**src/rtl/mmio_led_pwm_if.sv**
```systemverilog
// Data-memory store/read bus as seen by an MMIO responder.
// The master drives the store strobe; the slave returns registered read data and hit.
interface mmio_led_pwm_if;
  logic [2:0]  funct3;
  logic        dmem_wren;
  logic [31:0] dmem_address;
  logic [31:0] dmem_data_in;
  logic [31:0] dmem_data_out;
  logic        hit;

  modport master (
    output funct3, dmem_wren, dmem_address, dmem_data_in,
    input  dmem_data_out, hit
  );

  modport slave (
    input  funct3, dmem_wren, dmem_address, dmem_data_in,
    output dmem_data_out, hit
  );
endinterface

```
**src/rtl/mmio_led_pwm.sv**
```systemverilog
// Memory-mapped 4-channel LED PWM: duty/prescaler registers on the dmem bus,
// duty changes take effect only at the start of a 256-tick PWM period.

module mmio_led_pwm_ch #(
  parameter int VEC_W = 8
) (
  input  logic             clk,
  input  logic             reset,
  input  logic [VEC_W-1:0] pwm_cnt,
  input  logic [VEC_W-1:0] duty,
  output logic             pwm_out
);
  // All-ones duty is forced high so full scale never shows a one-tick low gap.
  always_ff @(posedge clk or negedge reset) begin
    if (!reset) pwm_out <= 1'b0;
    else        pwm_out <= (pwm_cnt < duty) || (duty == {VEC_W{1'b1}});
  end
endmodule

module mmio_led_pwm #(
  parameter logic [31:0] LED_ADDR    = 32'hFFFFFFFC,
  parameter logic [31:0] PRESC_ADDR  = 32'hFFFFFFF8,
  parameter logic [15:0] PRESC_RESET = 16'd46
) (
  input  logic           clk,
  input  logic           reset,
  mmio_led_pwm_if.slave  bus,
  output logic           led,
  output logic           red,
  output logic           green,
  output logic           blue
);
  localparam int NUM_LANES = 4;
  localparam int VEC_W     = 8;

  logic [NUM_LANES-1:0][VEC_W-1:0] duty_shadow, duty_active;
  logic [15:0]          presc, presc_cnt;
  logic [VEC_W-1:0]     pwm_cnt;
  logic                 tick;
  logic                 led_match, presc_match;
  logic [NUM_LANES-1:0] be;
  logic [31:0]          wdata;
  logic [NUM_LANES-1:0] pwm_out;

  assign led_match   = bus.dmem_address[31:2] == LED_ADDR[31:2];
  assign presc_match = bus.dmem_address[31:2] == PRESC_ADDR[31:2];
  assign tick        = presc_cnt >= presc;

  // Replicate store data across lanes so each byte enable picks its own byte.
  always_comb begin
    be    = '0;
    wdata = bus.dmem_data_in;
    case (bus.funct3)
      3'b000: begin
        be    = 4'b0001 << bus.dmem_address[1:0];
        wdata = {4{bus.dmem_data_in[7:0]}};
      end
      3'b001: if (!bus.dmem_address[0]) begin
        be    = bus.dmem_address[1] ? 4'b1100 : 4'b0011;
        wdata = {2{bus.dmem_data_in[15:0]}};
      end
      3'b010: if (bus.dmem_address[1:0] == 2'b00) be = 4'b1111;
      default: be = '0;
    endcase
    if (!bus.dmem_wren) be = '0;
  end

  always_ff @(posedge clk or negedge reset) begin
    if (!reset) begin
      duty_shadow       <= '0;
      duty_active       <= '0;
      presc             <= PRESC_RESET;
      presc_cnt         <= '0;
      pwm_cnt           <= '0;
      bus.dmem_data_out <= '0;
      bus.hit           <= 1'b0;
    end else begin
      for (int i = 0; i < NUM_LANES; i++)
        if (led_match && be[i]) duty_shadow[i] <= wdata[8*i +: 8];
      for (int i = 0; i < 2; i++)
        if (presc_match && be[i]) presc[8*i +: 8] <= wdata[8*i +: 8];

      presc_cnt <= tick ? '0 : presc_cnt + 16'd1;
      // Active duty latches the pre-write shadow on the wrap tick.
      if (tick) begin
        pwm_cnt <= pwm_cnt + 8'd1;
        if (pwm_cnt == 8'hFF) duty_active <= duty_shadow;
      end

      bus.dmem_data_out <= led_match   ? duty_shadow :
                           presc_match ? {16'b0, presc} : 32'b0;
      bus.hit           <= led_match | presc_match;
    end
  end

  for (genvar g = 0; g < NUM_LANES; g++) begin : g_ch
    mmio_led_pwm_ch #(.VEC_W(VEC_W)) u_ch (
      .clk     (clk),
      .reset   (reset),
      .pwm_cnt (pwm_cnt),
      .duty    (duty_active[g]),
      .pwm_out (pwm_out[g])
    );
  end

  assign {led, red, green, blue} = pwm_out;
endmodule

```
**src/flat_wrapper.sv**
```systemverilog
// flat-port wrapper written by rule: the top's interface ports become plain ports
module mmio_led_pwm_flat 
#(
  parameter logic [31:0] LED_ADDR    = 32'hFFFFFFFC,
  parameter logic [31:0] PRESC_ADDR  = 32'hFFFFFFF8,
  parameter logic [15:0] PRESC_RESET = 16'd46
)
  (clk, reset, led, red, green, blue, bus_funct3, bus_dmem_wren, bus_dmem_address, bus_dmem_data_in, bus_dmem_data_out, bus_hit);
  mmio_led_pwm_if bus_i ();
  input  logic clk;
  input  logic reset;
  output logic led;
  output logic red;
  output logic green;
  output logic blue;
  input wire logic [$bits(bus_i.funct3)-1:0] bus_funct3;
  input wire logic [$bits(bus_i.dmem_wren)-1:0] bus_dmem_wren;
  input wire logic [$bits(bus_i.dmem_address)-1:0] bus_dmem_address;
  input wire logic [$bits(bus_i.dmem_data_in)-1:0] bus_dmem_data_in;
  output wire logic [$bits(bus_i.dmem_data_out)-1:0] bus_dmem_data_out;
  output wire logic [$bits(bus_i.hit)-1:0] bus_hit;
  assign bus_i.funct3 = bus_funct3;
  assign bus_i.dmem_wren = bus_dmem_wren;
  assign bus_i.dmem_address = bus_dmem_address;
  assign bus_i.dmem_data_in = bus_dmem_data_in;
  assign bus_dmem_data_out = bus_i.dmem_data_out;
  assign bus_hit = bus_i.hit;
  mmio_led_pwm #(.LED_ADDR(LED_ADDR), .PRESC_ADDR(PRESC_ADDR), .PRESC_RESET(PRESC_RESET)) u_core (.clk(clk), .reset(reset), .bus(bus_i), .led(led), .red(red), .green(green), .blue(blue));
endmodule
```
**config.mk**
```make
export PLATFORM = asap7
export DESIGN_NAME = mmio_led_pwm_flat
export DESIGN_NICKNAME = d
export VERILOG_FILES = /design/src/rtl/mmio_led_pwm_if.sv /design/src/rtl/mmio_led_pwm.sv /design/src/flat_wrapper.sv
export SDC_FILE = /design/constraint.sdc
export NUM_CORES = 1
export LEC_CHECK = 0
export BUFFER_PORTS_ARGS = -buffer_cell BUFx2_ASAP7_75t_R
export CORE_MARGIN = 1
export CORE_UTILIZATION = 30
export CORNER = WC
export DETAILED_ROUTE_END_ITERATION = 10
export PLACE_DENSITY_LB_ADDON = 0.1
export SLEW_MARGIN = 20
export SYNTH_ARGS = -nofsm -noshare
export SYNTH_HDL_FRONTEND = slang
export SYNTH_SLANG_ARGS = --single-unit
export TNS_END_PERCENT = 1
```
**constraint.sdc**
```tcl
# times in ps, capacitances in fF
create_clock -name clk -period 700 [get_ports clk]
set_input_delay 70 -clock clk [delete_from_list [all_inputs] [get_ports clk]]
set_output_delay 70 -clock clk [all_outputs]
set_load 1 [all_outputs]
```
==> results of run 1 <==
## sequential cells by signal (all words and copies together) (netlist names)
signal                    flops
u_core.duty_shadow           32
u_core.bus.hit                1
u_core.duty_active           32
u_core.g_ch.u_ch.pwm_out      4
u_core.presc                 16
u_core.bus.dmem_data_out     32
u_core.pwm_cnt                8
u_core.presc_cnt             16
## kinds of logic (layout without fill, tap and decap cells)
| logic type | Yosys count | count (layout) | synth area share, % |
|---|---|---|---|
| other | 1 | 141 | 0.0393 |
| DFF | 141 | 141 | 48.0 |
| adders and majority gates | 18 | 18 | 2.12 |
| xor gates and xnor gates | 23 | 23 | 3.33 |
| and+or+nand+nor | 203 | 203 | 17.0 |
| AOI/OAI and AO/OA | 228 | 228 | 22.4 |
| buffers and inverters | 139 | 249 | 7.13 |
## cell usage in the layout, fill, tap and decap left out, drive strengths merged, types with 2 or more instances in the layout
| cell | netlist | layout |
|---|---|---|
| BUF | 53 | 158 |
| DFFASRHQN | 141 | 141 |
| TIEHI | 1 | 141 |
| OA21 | 104 | 104 |
| INV | 86 | 91 |
| NAND2 | 77 | 77 |
| AO21 | 33 | 33 |
| AOI21 | 33 | 33 |
| OA211 | 27 | 27 |
| AND2 | 24 | 24 |
| AND3 | 21 | 21 |
| OR3 | 20 | 20 |
| NOR2 | 19 | 19 |
| MAJ | 18 | 18 |
| XNOR2 | 16 | 16 |
| AND4 | 11 | 11 |
| OR4 | 10 | 10 |
| OA22 | 10 | 10 |
| AND5 | 8 | 8 |
| XOR2 | 7 | 7 |
| OAI21 | 6 | 6 |
| OR2 | 6 | 6 |
| OAI22 | 5 | 5 |
| OR5 | 5 | 5 |
| AO22 | 3 | 3 |
| AO221 | 3 | 3 |
| AOI211 | 2 | 2 |
## layout make-up
class / count / area, sq um / area share [%]
inverter: 86 / 3.76 / 2.85
tap: 142 / 4.14 / 3.14
multi-input combinational: 472 / 49.8 / 37.7
tie: 141 / 6.17 / 4.67
clock buffer: 25 / 4.39 / 3.32
sequential: 141 / 53.5 / 40.5
timing repair buffer: 133 / 9.90 / 7.50
clock inverter: 5 / 0.394 / 0.298
## worst register-to-register path: stages (launching register included)
cell and delay, ps:
DFFASRHQNx1_ASAP7_75t_R 119, OR5x2_ASAP7_75t_R 106, OR3x1_ASAP7_75t_R 67, OR3x1_ASAP7_75t_R 67, OR3x1_ASAP7_75t_R 65, OR3x1_ASAP7_75t_R 60
OR2x2_ASAP7_75t_R 49, XNOR2x1_ASAP7_75t_R 22, AND2x4_ASAP7_75t_R 31
## per-layer routing
layer / up-vias / global-route usage (%) / part of all wire, %
M7: - / 0 / 0
M6: 0 / 0 / 0
M5: 0 / 1.62 / 1.8
M4: 55 / 2.64 / 6.5
M3: 313 / 14.2 / 48
M2: 4540 / 17.5 / 44
M1: 2890 / - / -
## power by group
group	switching (mW)	internal, mW
logic	0.0178	0.0108
registers	0.000000000333	0.119
clock network	0.0730	0.102
## cells in the mapped netlist, types with 5 or more instances
| library cell | count |
|---|---|
| OR3x1_ASAP7_75t_R | 20 |
| OA21x2_ASAP7_75t_R | 104 |
| MAJx2_ASAP7_75t_R | 18 |
| OR4x1_ASAP7_75t_R | 10 |
| BUFx2_ASAP7_75t_R | 48 |
| AND3x1_ASAP7_75t_R | 21 |
| XNOR2x2_ASAP7_75t_R | 15 |
| OAI22x1_ASAP7_75t_R | 5 |
| NOR2x1_ASAP7_75t_R | 19 |
| AND4x1_ASAP7_75t_R | 11 |
| XOR2x2_ASAP7_75t_R | 7 |
| AOI21x1_ASAP7_75t_R | 33 |
| NAND2x1_ASAP7_75t_R | 77 |
| AO21x1_ASAP7_75t_R | 33 |
| INVx1_ASAP7_75t_R | 86 |
| OAI21x1_ASAP7_75t_R | 6 |
| AND2x2_ASAP7_75t_R | 23 |
| OA211x2_ASAP7_75t_R | 27 |
| AND5x1_ASAP7_75t_R | 7 |
| DFFASRHQNx1_ASAP7_75t_R | 141 |
| OA22x2_ASAP7_75t_R | 10 |
## per-stage QoR
step | cell area [sq um] | setup WS (ps) | std cells | util (%) | hold slack, ps
after floorplan | 117 | 114 | 893 | - | 27.2
after global placement | 126 | 96.0 | 1103 | 34.3 | 87.3
after detailed placement | 126 | 89.7 | 1103 | 34.3 | 86.0
after CTS | 132 | 83.2 | 1145 | 35.8 | 5.14
after global routing | 132 | 65.8 | 1145 | 35.8 | 3.43
final | 132 | 81.3 | 1145 | 35.8 | 10.1
## what timing repair did
| action | 4_1_cts | 5_1_grt |
|---|---|---|
| hold buffers | 12 | 0 |
| setup buffers | 0 | 0 |
| endpoints found under the hold margin | 68 | 0 |
## worst paths after layout
path	start	end	depth (start not counted)
max in group asynchronous	reset	u_core.duty_active[17]$_DFFE_PN0P_	5
setup reg to reg	u_core.presc_cnt[0]$_DFF_PN0_	u_core.presc_cnt[14]$_DFF_PN0_	8
hold reg to reg	u_core.duty_shadow[30]$_DFFE_PN0P_	u_core.duty_active[30]$_DFFE_PN0P_	1
min in group clk	bus_dmem_address[2]	u_core.bus.dmem_data_out[6]$_DFF_PN0_	3
hold / removal	reset	u_core.presc[3]$_DFFE_PN1P_	4
setup / recovery	u_core.presc_cnt[0]$_DFF_PN0_	u_core.presc_cnt[14]$_DFF_PN0_	8
==> flow_summary.ini, run 1 <==
[status]
run_status = complete, no violations

[sta]
setup-tns-final_ps = 0
clock_skew_ps = 8.22
timing.final.hold_violations = 0
finalMaxSlewViolations = 0
finalSetupViolations = 0
rsz0062_at_grt = false
final_min_period_over_clock_period_pct = 88.4
period_needed_ps = 619
slew_at_the_pin_with_the_worst_max_slew_slack_ps = 226
slew_headroom_pct = 29.5
clock.fmax_mhz = 1620

[clock_network]
clock-sinks = 141
worst_skew_pair.late_latency_ps = 127
max-clock-path-buffers = 2
cts_root_buf = BUFx4_ASAP7_75t_R
clk_transition_reported_paths_ps = 23
htreeDepth = 4
tritoncts = done
cts_made_buffers = 17

[global_route]
globalRouteTotalUtil_pct = 7.34
overflow = 0
pin_count_of_the_biggest_net_entering_global_routing = 49
grt_first_pass_wirelength_microns = 4090
first_global_vias = 7132

[routing]
detail_route.wirelength.m2_microns = 1190
route.antenna.remaining_nets = 0
initialDrtViolationCount = 135
remaining_drc_errors = 0
detail_route_m3_wl_microns = 1300
detail_route.first_pass.iterations = 4
avgViaCountPerCell = 6.81
detailroute.via_count = 7798
routed_wl_microns = 2720
route.detailed.wl_per_inst_microns = 2.37
m4_routed_length_microns = 177

[worst_setup_path]
worst-path-max-fanout = 6
worst_setup_path_end_kind = flip-flop
timing.critical_path.required_ps = 793
worst_ep_arrival_time_ps = 712
worst-r2r-setup-slack_ps = 81
worst_path_dominant_cell_family = simple AND/OR/NAND/NOR gates
path_class = reg2reg
worst_setup_path_start_kind = flip-flop
worst-path-buf-inv = 0
worst_path_max_delay_cell = DFFASRHQNx1_ASAP7_75t_R
worst_path_largest_cell_delay_ps = 119
worst_path_most_repeated_cell = OR3x1_ASAP7_75t_R
critical_path.cell_chain = OR5x2 > OR3x1 > OR3x1 > OR3x1 > OR3x1 > OR2x2 > XNOR2x1 > AND2x4

[floorplanning]
coreArea_sq_um = 369
die_height_microns = 21.3
rows = 71
die_area_sq_um = 452
die_x_microns = 21.3
start_util_pct = 30.2
ioPinCount = 107

[synth]
netlist_instances = 753
synth-seq-area-share_pct = 48.0
leading_cell_types_by_total_area_after_synthesis = DFFASRHQNx1_ASAP7_75t_R, OA21x2_ASAP7_75t_R, NAND2x1_ASAP7_75t_R, AOI21x1_ASAP7_75t_R, INVx1_ASAP7_75t_R
postSynthRegisterBits = 141
synthDominantCellAreaShare_pct = 48.0
syn_area_sq_um = 111
synth_top_cell_by_area = DFFASRHQNx1_ASAP7_75t_R
synthesis.area_per_instance_sq_um = 0.148
ys_types = 39
synth.yosys.warnings = 1
synth-async-reset-ratio_pct = 100
most_used_dff_post_synth = DFFASRHQNx1_ASAP7_75t_R

[run]
timing.max_cap.violations = 0

[worst_hold_path]
hold_class = in2async

[placed_design]
place.gp.congestion = 0.557
port-buffer-count = 106
dp_hpwl_microns = 2000

[finish]
fraction_of_final_layout_cells_sized_beyond_drive_strength_1_pct = 37.6
fin_nets = 1062
antennaDiodeCount = 0
area.growth.synth_to_final_pct = 18.7
layout.filler_cells = 1881

[power_and_ir_drop]
p_total_mw = 0.324
powerDensity_nw_per_um2 = 2450
vdd_ir_drop_max_v = 0.00103
power.static_leakage_nw = 1500
Note: power is estimated with default switching activity, not from simulation.
==> inputs of run 2 (changes only) <==
ABC_AREA = 1   (was not set)
==> flow_summary.ini, run 2 <==
[status]
run_status = complete, no violations

[finish]
layout.filler_cells = 2300
antennaDiodeCount = 0
fraction_of_final_layout_cells_sized_beyond_drive_strength_1_pct = 26.5
layout.cells.most_common_list = INVx1_ASAP7_75t_R, NAND2x1_ASAP7_75t_R, DFFASRHQNx1_ASAP7_75t_R, TIEHIx1_ASAP7_75t_R, BUFx2_ASAP7_75t_R
area.growth.synth_to_final_pct = 17.8
largest_registers = u_core.bus.dmem_data_out (32), u_core.duty_active (32), u_core.duty_shadow (32)
fin_cells = 1451
fin_nets = 1350
final_common_cell = INVx1_ASAP7_75t_R

[sta]
slew_headroom_pct = 29.6
clock.fmax_mhz = 1750
postLayoutSetupSlackWorst_ps = 130
timing.final.hold_violations = 0
slew_at_the_pin_with_the_worst_max_slew_slack_ps = 225
finalSetupViolations = 0
rsz0062_at_grt = false
clock_skew_ps = 9.25
final_min_period_over_clock_period_pct = 81.5
finalMaxSlewViolations = 0
period_needed_ps = 570
setup-tns-final_ps = 0

[worst_setup_path]
worst_setup_path_start_kind = flip-flop
worst_path_largest_cell_delay_ps = 120
worst_path_max_delay_cell = DFFASRHQNx1_ASAP7_75t_R
worst-path-max-fanout = 24
worst_setup_path_end_kind = flip-flop
path_class = reg2reg
timing.critical_path.required_ps = 781
worst_ep_arrival_time_ps = 651
critical_path.cell_chain = INVx1 > NOR2x1 > AOI21x1 > OAI21x1 > AOI21x1 > NOR2x1 > OAI21x1 > BUFx6f > NAND2x1 > NAND2x2

[floorplanning]
ioPinCount = 107
start_util_pct = 30.2
coreArea_sq_um = 457
die_x_microns = 23.5
die_height_microns = 23.5
die_area_sq_um = 551
rows = 79

[routing]
routed_wl_microns = 3220
route.antenna.remaining_nets = 0
initialDrtViolationCount = 128
route.detailed.wl_per_inst_microns = 2.22
detail_route.first_pass.iterations = 2
avgViaCountPerCell = 6.18
remaining_drc_errors = 0
detailroute.via_count = 8960

[synth]
synthMostInstantiatedCell = INVx1_ASAP7_75t_R
most_used_dff_post_synth = DFFASRHQNx1_ASAP7_75t_R
synthDominantCellAreaShare_pct = 38.7
leading_cell_types_by_total_area_after_synthesis = DFFASRHQNx1_ASAP7_75t_R, NAND2x1_ASAP7_75t_R, OAI21x1_ASAP7_75t_R, NAND2x2_ASAP7_75t_R, INVx1_ASAP7_75t_R
netlist_instances = 1017
yosys-top-cells-count = INVx1_ASAP7_75t_R, NAND2x1_ASAP7_75t_R, DFFASRHQNx1_ASAP7_75t_R, OAI21x1_ASAP7_75t_R, NOR2x1_ASAP7_75t_R
ys_types = 37
synth-async-reset-ratio_pct = 100
synth-seq-area-share_pct = 38.7
synth.yosys.warnings = 1
synthesis.area_per_instance_sq_um = 0.136
synth_top_cell_by_area = DFFASRHQNx1_ASAP7_75t_R
postSynthRegisterBits = 141
syn_area_sq_um = 138

[power_and_ir_drop]
powerDensity_nw_per_um2 = 2260
vdd_ir_drop_max_v = 0.00221
power.static_leakage_nw = 1800

[worst_hold_path]
hold_class = in2reg

[clock_network]
clk_transition_reported_paths_ps = 20
htreeDepth = 4
max-clock-path-buffers = 2
cts_root_buf = BUFx8_ASAP7_75t_R
worst_skew_pair.late_latency_ps = 117
tritoncts = done
cts_made_buffers = 17
cts_post_setup_buffers_inserted = 0
clock-sinks = 141

[placed_design]
dp_hpwl_microns = 2550
placed_cells_incl_taps = 1408
port-buffer-count = 106
place.gp.congestion = 0.549
preCtsSetupSlack_ps = 137

[global_route]
globalRouteTotalUtil_pct = 7.40
pin_count_of_the_biggest_net_entering_global_routing = 36
overflow = 0
first_global_vias = 8376
grt_first_pass_wirelength_microns = 4910

[run]
timing.max_cap.violations = 0
run 2: cells by family after synthesis:
group           Yosys count  synth area share, %
buf+inv                 237                 9.62
simple gates            398                 30.6
compound gates          199                 16.5
other cells               1               0.0316
xor+xnor                 28                 3.27
fa+ha+maj                13                 1.23
flops                   141                 38.7
run 2: repair_timing:
item / in CTS / in global routing
hold buffers: 7 / 0
setup endpoints to repair: 0 / 0
hold endpoints to repair: 52 / 0
run 2: metrics by stage:
step           hold WS (ps)  power [mW]  util, %  area [sq um]
5_1_grt                1.77       0.383     35.6           163
3_5_place_dp           81.7       0.136     33.8           155
6_report               5.94       0.368     35.6           163
4_1_cts               0.666       0.373     35.4           162
2_1_floorplan          27.2       0.123        -           144
3_3_place_gp           82.8       0.136     33.8           155
run 2: layout make-up:
| class | instances | area (sq um) | share of cell area, % |
|---|---|---|---|
| clock buffer | 20 | 5.66 | 3.47 |
| clock inverter | 12 | 1.27 | 0.779 |
| inverter | 195 | 8.73 | 5.36 |
| multi-input combinational | 638 | 71.4 | 43.9 |
| sequential | 141 | 53.5 | 32.8 |
| tap | 158 | 4.61 | 2.83 |
| tie | 141 | 6.17 | 3.79 |
| timing repair buffer | 146 | 11.5 | 7.09 |
run 2: where the power goes:
group | switching, mW | leakage, nW | internal (mW)
clock network | 0.0908 | 140 | 0.142
logic | 0.0204 | 1410 | 0.0112
registers | 0.00000240 | 256 | 0.102
run 2: per-layer routing:
layer / global-route usage, % / up-vias / wire length [microns]
M7: 0 / - / 0
M6: 0 / 0 / 0
M5: 1.67 / 0 / 62
M4: 3.19 / 56 / 207
M3: 14.3 / 269 / 1550
M2: 17.2 / 5086 / 1400
M1: - / 3549 / -
run 2: final timing paths:
path	start	endpoint	slack, ps	cells past startpoint
min	bus_dmem_data_in[6]	u_core.presc[6]$_DFFE_PN0P_	6	3
min reg2reg	u_core.duty_shadow[27]$_DFFE_PN0P_	u_core.bus.dmem_data_out[27]$_DFF_PN0_	78	1
max	u_core.presc[3]$_DFFE_PN1P_	u_core.duty_active[25]$_DFFE_PN0P_	130	10
max in group asynchronous	reset	u_core.duty_shadow[17]$_DFFE_PN0P_	503	7
max reg2reg	u_core.presc[3]$_DFFE_PN1P_	u_core.duty_active[25]$_DFFE_PN0P_	130	10
min in group asynchronous	reset	u_core.presc_cnt[0]$_DFF_PN0_	24	4
run 2: worst max-delay path: cells and delay by family, from the launching register on:
kind	cells	cell delay [ps]
and+or+nand+nor	4	107
DFF	1	120
buffers and inverters	2	140
AOI/OAI and AO/OA	4	156
==> inputs of run 3 (changes only) <==
clock period = 475 ps   (was 700 ps; I/O delays follow)
==> flow_summary.ini, run 3 (same netlist as run 2, synthesis figures left out) <==
[worst_setup_path]
critical_path.cell_chain = BUFx3 > XNOR2x2 > NAND2x2 > NOR2x1 > AOI21x1 > NOR2x1 > OAI21x1 > BUFx6f > BUFx12f > NAND2x2 > NAND2x2
worst_path_most_repeated_cell = NAND2x2_ASAP7_75t_R
path_class = reg2reg
worst_setup_path_start_kind = flip-flop
critical_path.reg2reg.startpoint = u_core.presc[7]$_DFFE_PN0P_
regToRegEndpoint = u_core.duty_active[17]$_DFFE_PN0P_
worst_path_max_delay_cell = DFFASRHQNx1_ASAP7_75t_R
worst-path-max-fanout = 6
worst_ep_arrival_time_ps = 549
timing.critical_path.required_ps = 555
worst_path_largest_cell_delay_ps = 102
worst_setup_path_end_kind = flip-flop
worst-r2r-setup-slack_ps = 7
ff2ff_path_depth = 11

[sta]
clock.fmax_mhz = 2140
finalMaxSlewViolations = 0
slew_at_the_pin_with_the_worst_max_slew_slack_ps = 179
clock_skew_ps = 11.0
postLayoutSetupSlackWorst_ps = 6.80
period_needed_ps = 468
final_min_period_over_clock_period_pct = 98.6
rsz0062_at_grt = true
timing.final.hold_violations = 0
hold_ws_ps = 5.93
finalSetupViolations = 0
slew_headroom_pct = 44.0

[power_and_ir_drop]
vdd_ir_drop_max_v = 0.00206
power.static_leakage_nw = 2080
powerDensity_nw_per_um2 = 3250

[run]
timing.max_cap.violations = 0

[placed_design]
dp_hpwl_microns = 2570
preCtsSetupSlack_ps = -8.59
place.gp.congestion = 0.547
placed_cells_incl_taps = 1461
port-buffer-count = 106

[finish]
antennaDiodeCount = 0
final_util_pct = 37.8
fin_nets = 1445
fin_cells = 1546
largest_registers = u_core.bus.dmem_data_out (32), u_core.duty_active (32), u_core.duty_shadow (32)
layout.cells.most_common_list = BUFx2_ASAP7_75t_R, INVx1_ASAP7_75t_R, NAND2x1_ASAP7_75t_R, DFFASRHQNx1_ASAP7_75t_R, TIEHIx1_ASAP7_75t_R
fraction_of_final_layout_cells_sized_beyond_drive_strength_1_pct = 32.6
area.growth.synth_to_final_pct = 25.0
final_common_cell = BUFx2_ASAP7_75t_R

[clock_network]
clk_transition_reported_paths_ps = 19
cts_made_buffers = 17
clock-sinks = 141
htreeDepth = 4
tritoncts = done
worst_skew_pair.late_latency_ps = 119
cts_root_buf = BUFx8_ASAP7_75t_R
max-clock-path-buffers = 2

[routing]
detail_route.first_pass.iterations = 4
avgViaCountPerCell = 6.09
detailroute.via_count = 9412
remaining_drc_errors = 0
route.antenna.remaining_nets = 0
initialDrtViolationCount = 129
routed_wl_microns = 3310
route.detailed.wl_per_inst_microns = 2.14

[global_route]
overflow = 0
pin_count_of_the_biggest_net_entering_global_routing = 49
grt_first_pass_wirelength_microns = 5080
first_global_vias = 8955
globalRouteTotalUtil_pct = 7.56

[floorplanning]
rows = 79
die_x_microns = 23.5
ioPinCount = 107
start_util_pct = 30.2
die_area_sq_um = 551
coreArea_sq_um = 457
die_height_microns = 23.5

[status]
run_status = complete, no violations

[worst_hold_path]
hold_class = in2reg
hold-path-endpoint = u_core.presc[7]$_DFFE_PN0P_
min-delay-start = bus_dmem_data_in[7]
min_path_cells = 4
-- run 3: changes by cell type in the layout (fill, tap and decap cells not counted), sizes merged --
| cell | change |
|---|---|
| BUF | +100 |
| INV | -4 |
| CKINVDC | -1 |
-- run 3: layout make-up --
class	count	area [sq um]
well taps	158	4.61
fillers	2358	285
inverters	195	8.78
flip-flops and latches	141	53.5
tie cells	141	6.17
clock inverters	7	0.598
clock buffers	25	6.52
multi-input cells	638	72.3
repair buffers	241	20.3
-- run 3: repair_timing --
action,CTS,global route
cloned,1,4
endpoints found under the hold margin,97,0
setup buffers,2,11
hold buffers,36,0
pin swaps,1,28
setup endpoints to repair,42,52
-- run 3: power by group --
part	internal, mW	leakage (nW)	switching, mW
clock	0.232	149	0.127
sequential	0.151	256	0.00000364
combinational	0.0180	1680	0.0313
total	0.400	2080	0.159
-- run 3: metrics by stage --
step	power, mW	area [sq um]	TNS, ps
CTS	0.569	169	-24.4
global placement	0.201	159	-75.3
floorplan	0.180	144	-91.0
global route	0.584	173	-187
finish	0.561	173	0
detailed placement	0.201	159	-159
-- run 3: critical path: cells and delay by family (launching register included) --
kind | cells | cell delay (ps)
flops | 1 | 102
compound gates | 2 | 51
buf+inv | 3 | 113
xor+xnor | 1 | 56
simple gates | 5 | 103
-- run 3: per-layer routing --
layer	vias up	global-route usage (%)	wire length, microns
M1	3738	-	-
M2	5372	18.4	1480
M5	0	1.69	62
M7	-	0	0
M4	55	2.88	190
M6	0	0	0
M3	247	14.2	1580
-- run 3: worst max-delay path by stage --
stage | start | slack, ps | depth (start not counted) | end
finish | u_core.presc[7]$_DFFE_PN0P_ | 7 | 11 | u_core.duty_active[17]$_DFFE_PN0P_
CTS | u_core.presc[5]$_DFFE_PN1P_ | -12 | 11 | u_core.pwm_cnt[5]$_DFFE_PN0P_
floorplan | u_core.presc_cnt[11]$_DFF_PN0_ | -4 | 10 | u_core.duty_active[10]$_DFFE_PN0P_
detailed placement | u_core.presc_cnt[7]$_DFF_PN0_ | -9 | 9 | u_core.duty_active[22]$_DFFE_PN0P_
global placement | u_core.presc[7]$_DFFE_PN0P_ | -5 | 11 | u_core.duty_active[21]$_DFFE_PN0P_
global route | u_core.presc_cnt[3]$_DFF_PN0_ | -12 | 11 | u_core.duty_active[17]$_DFFE_PN0P_
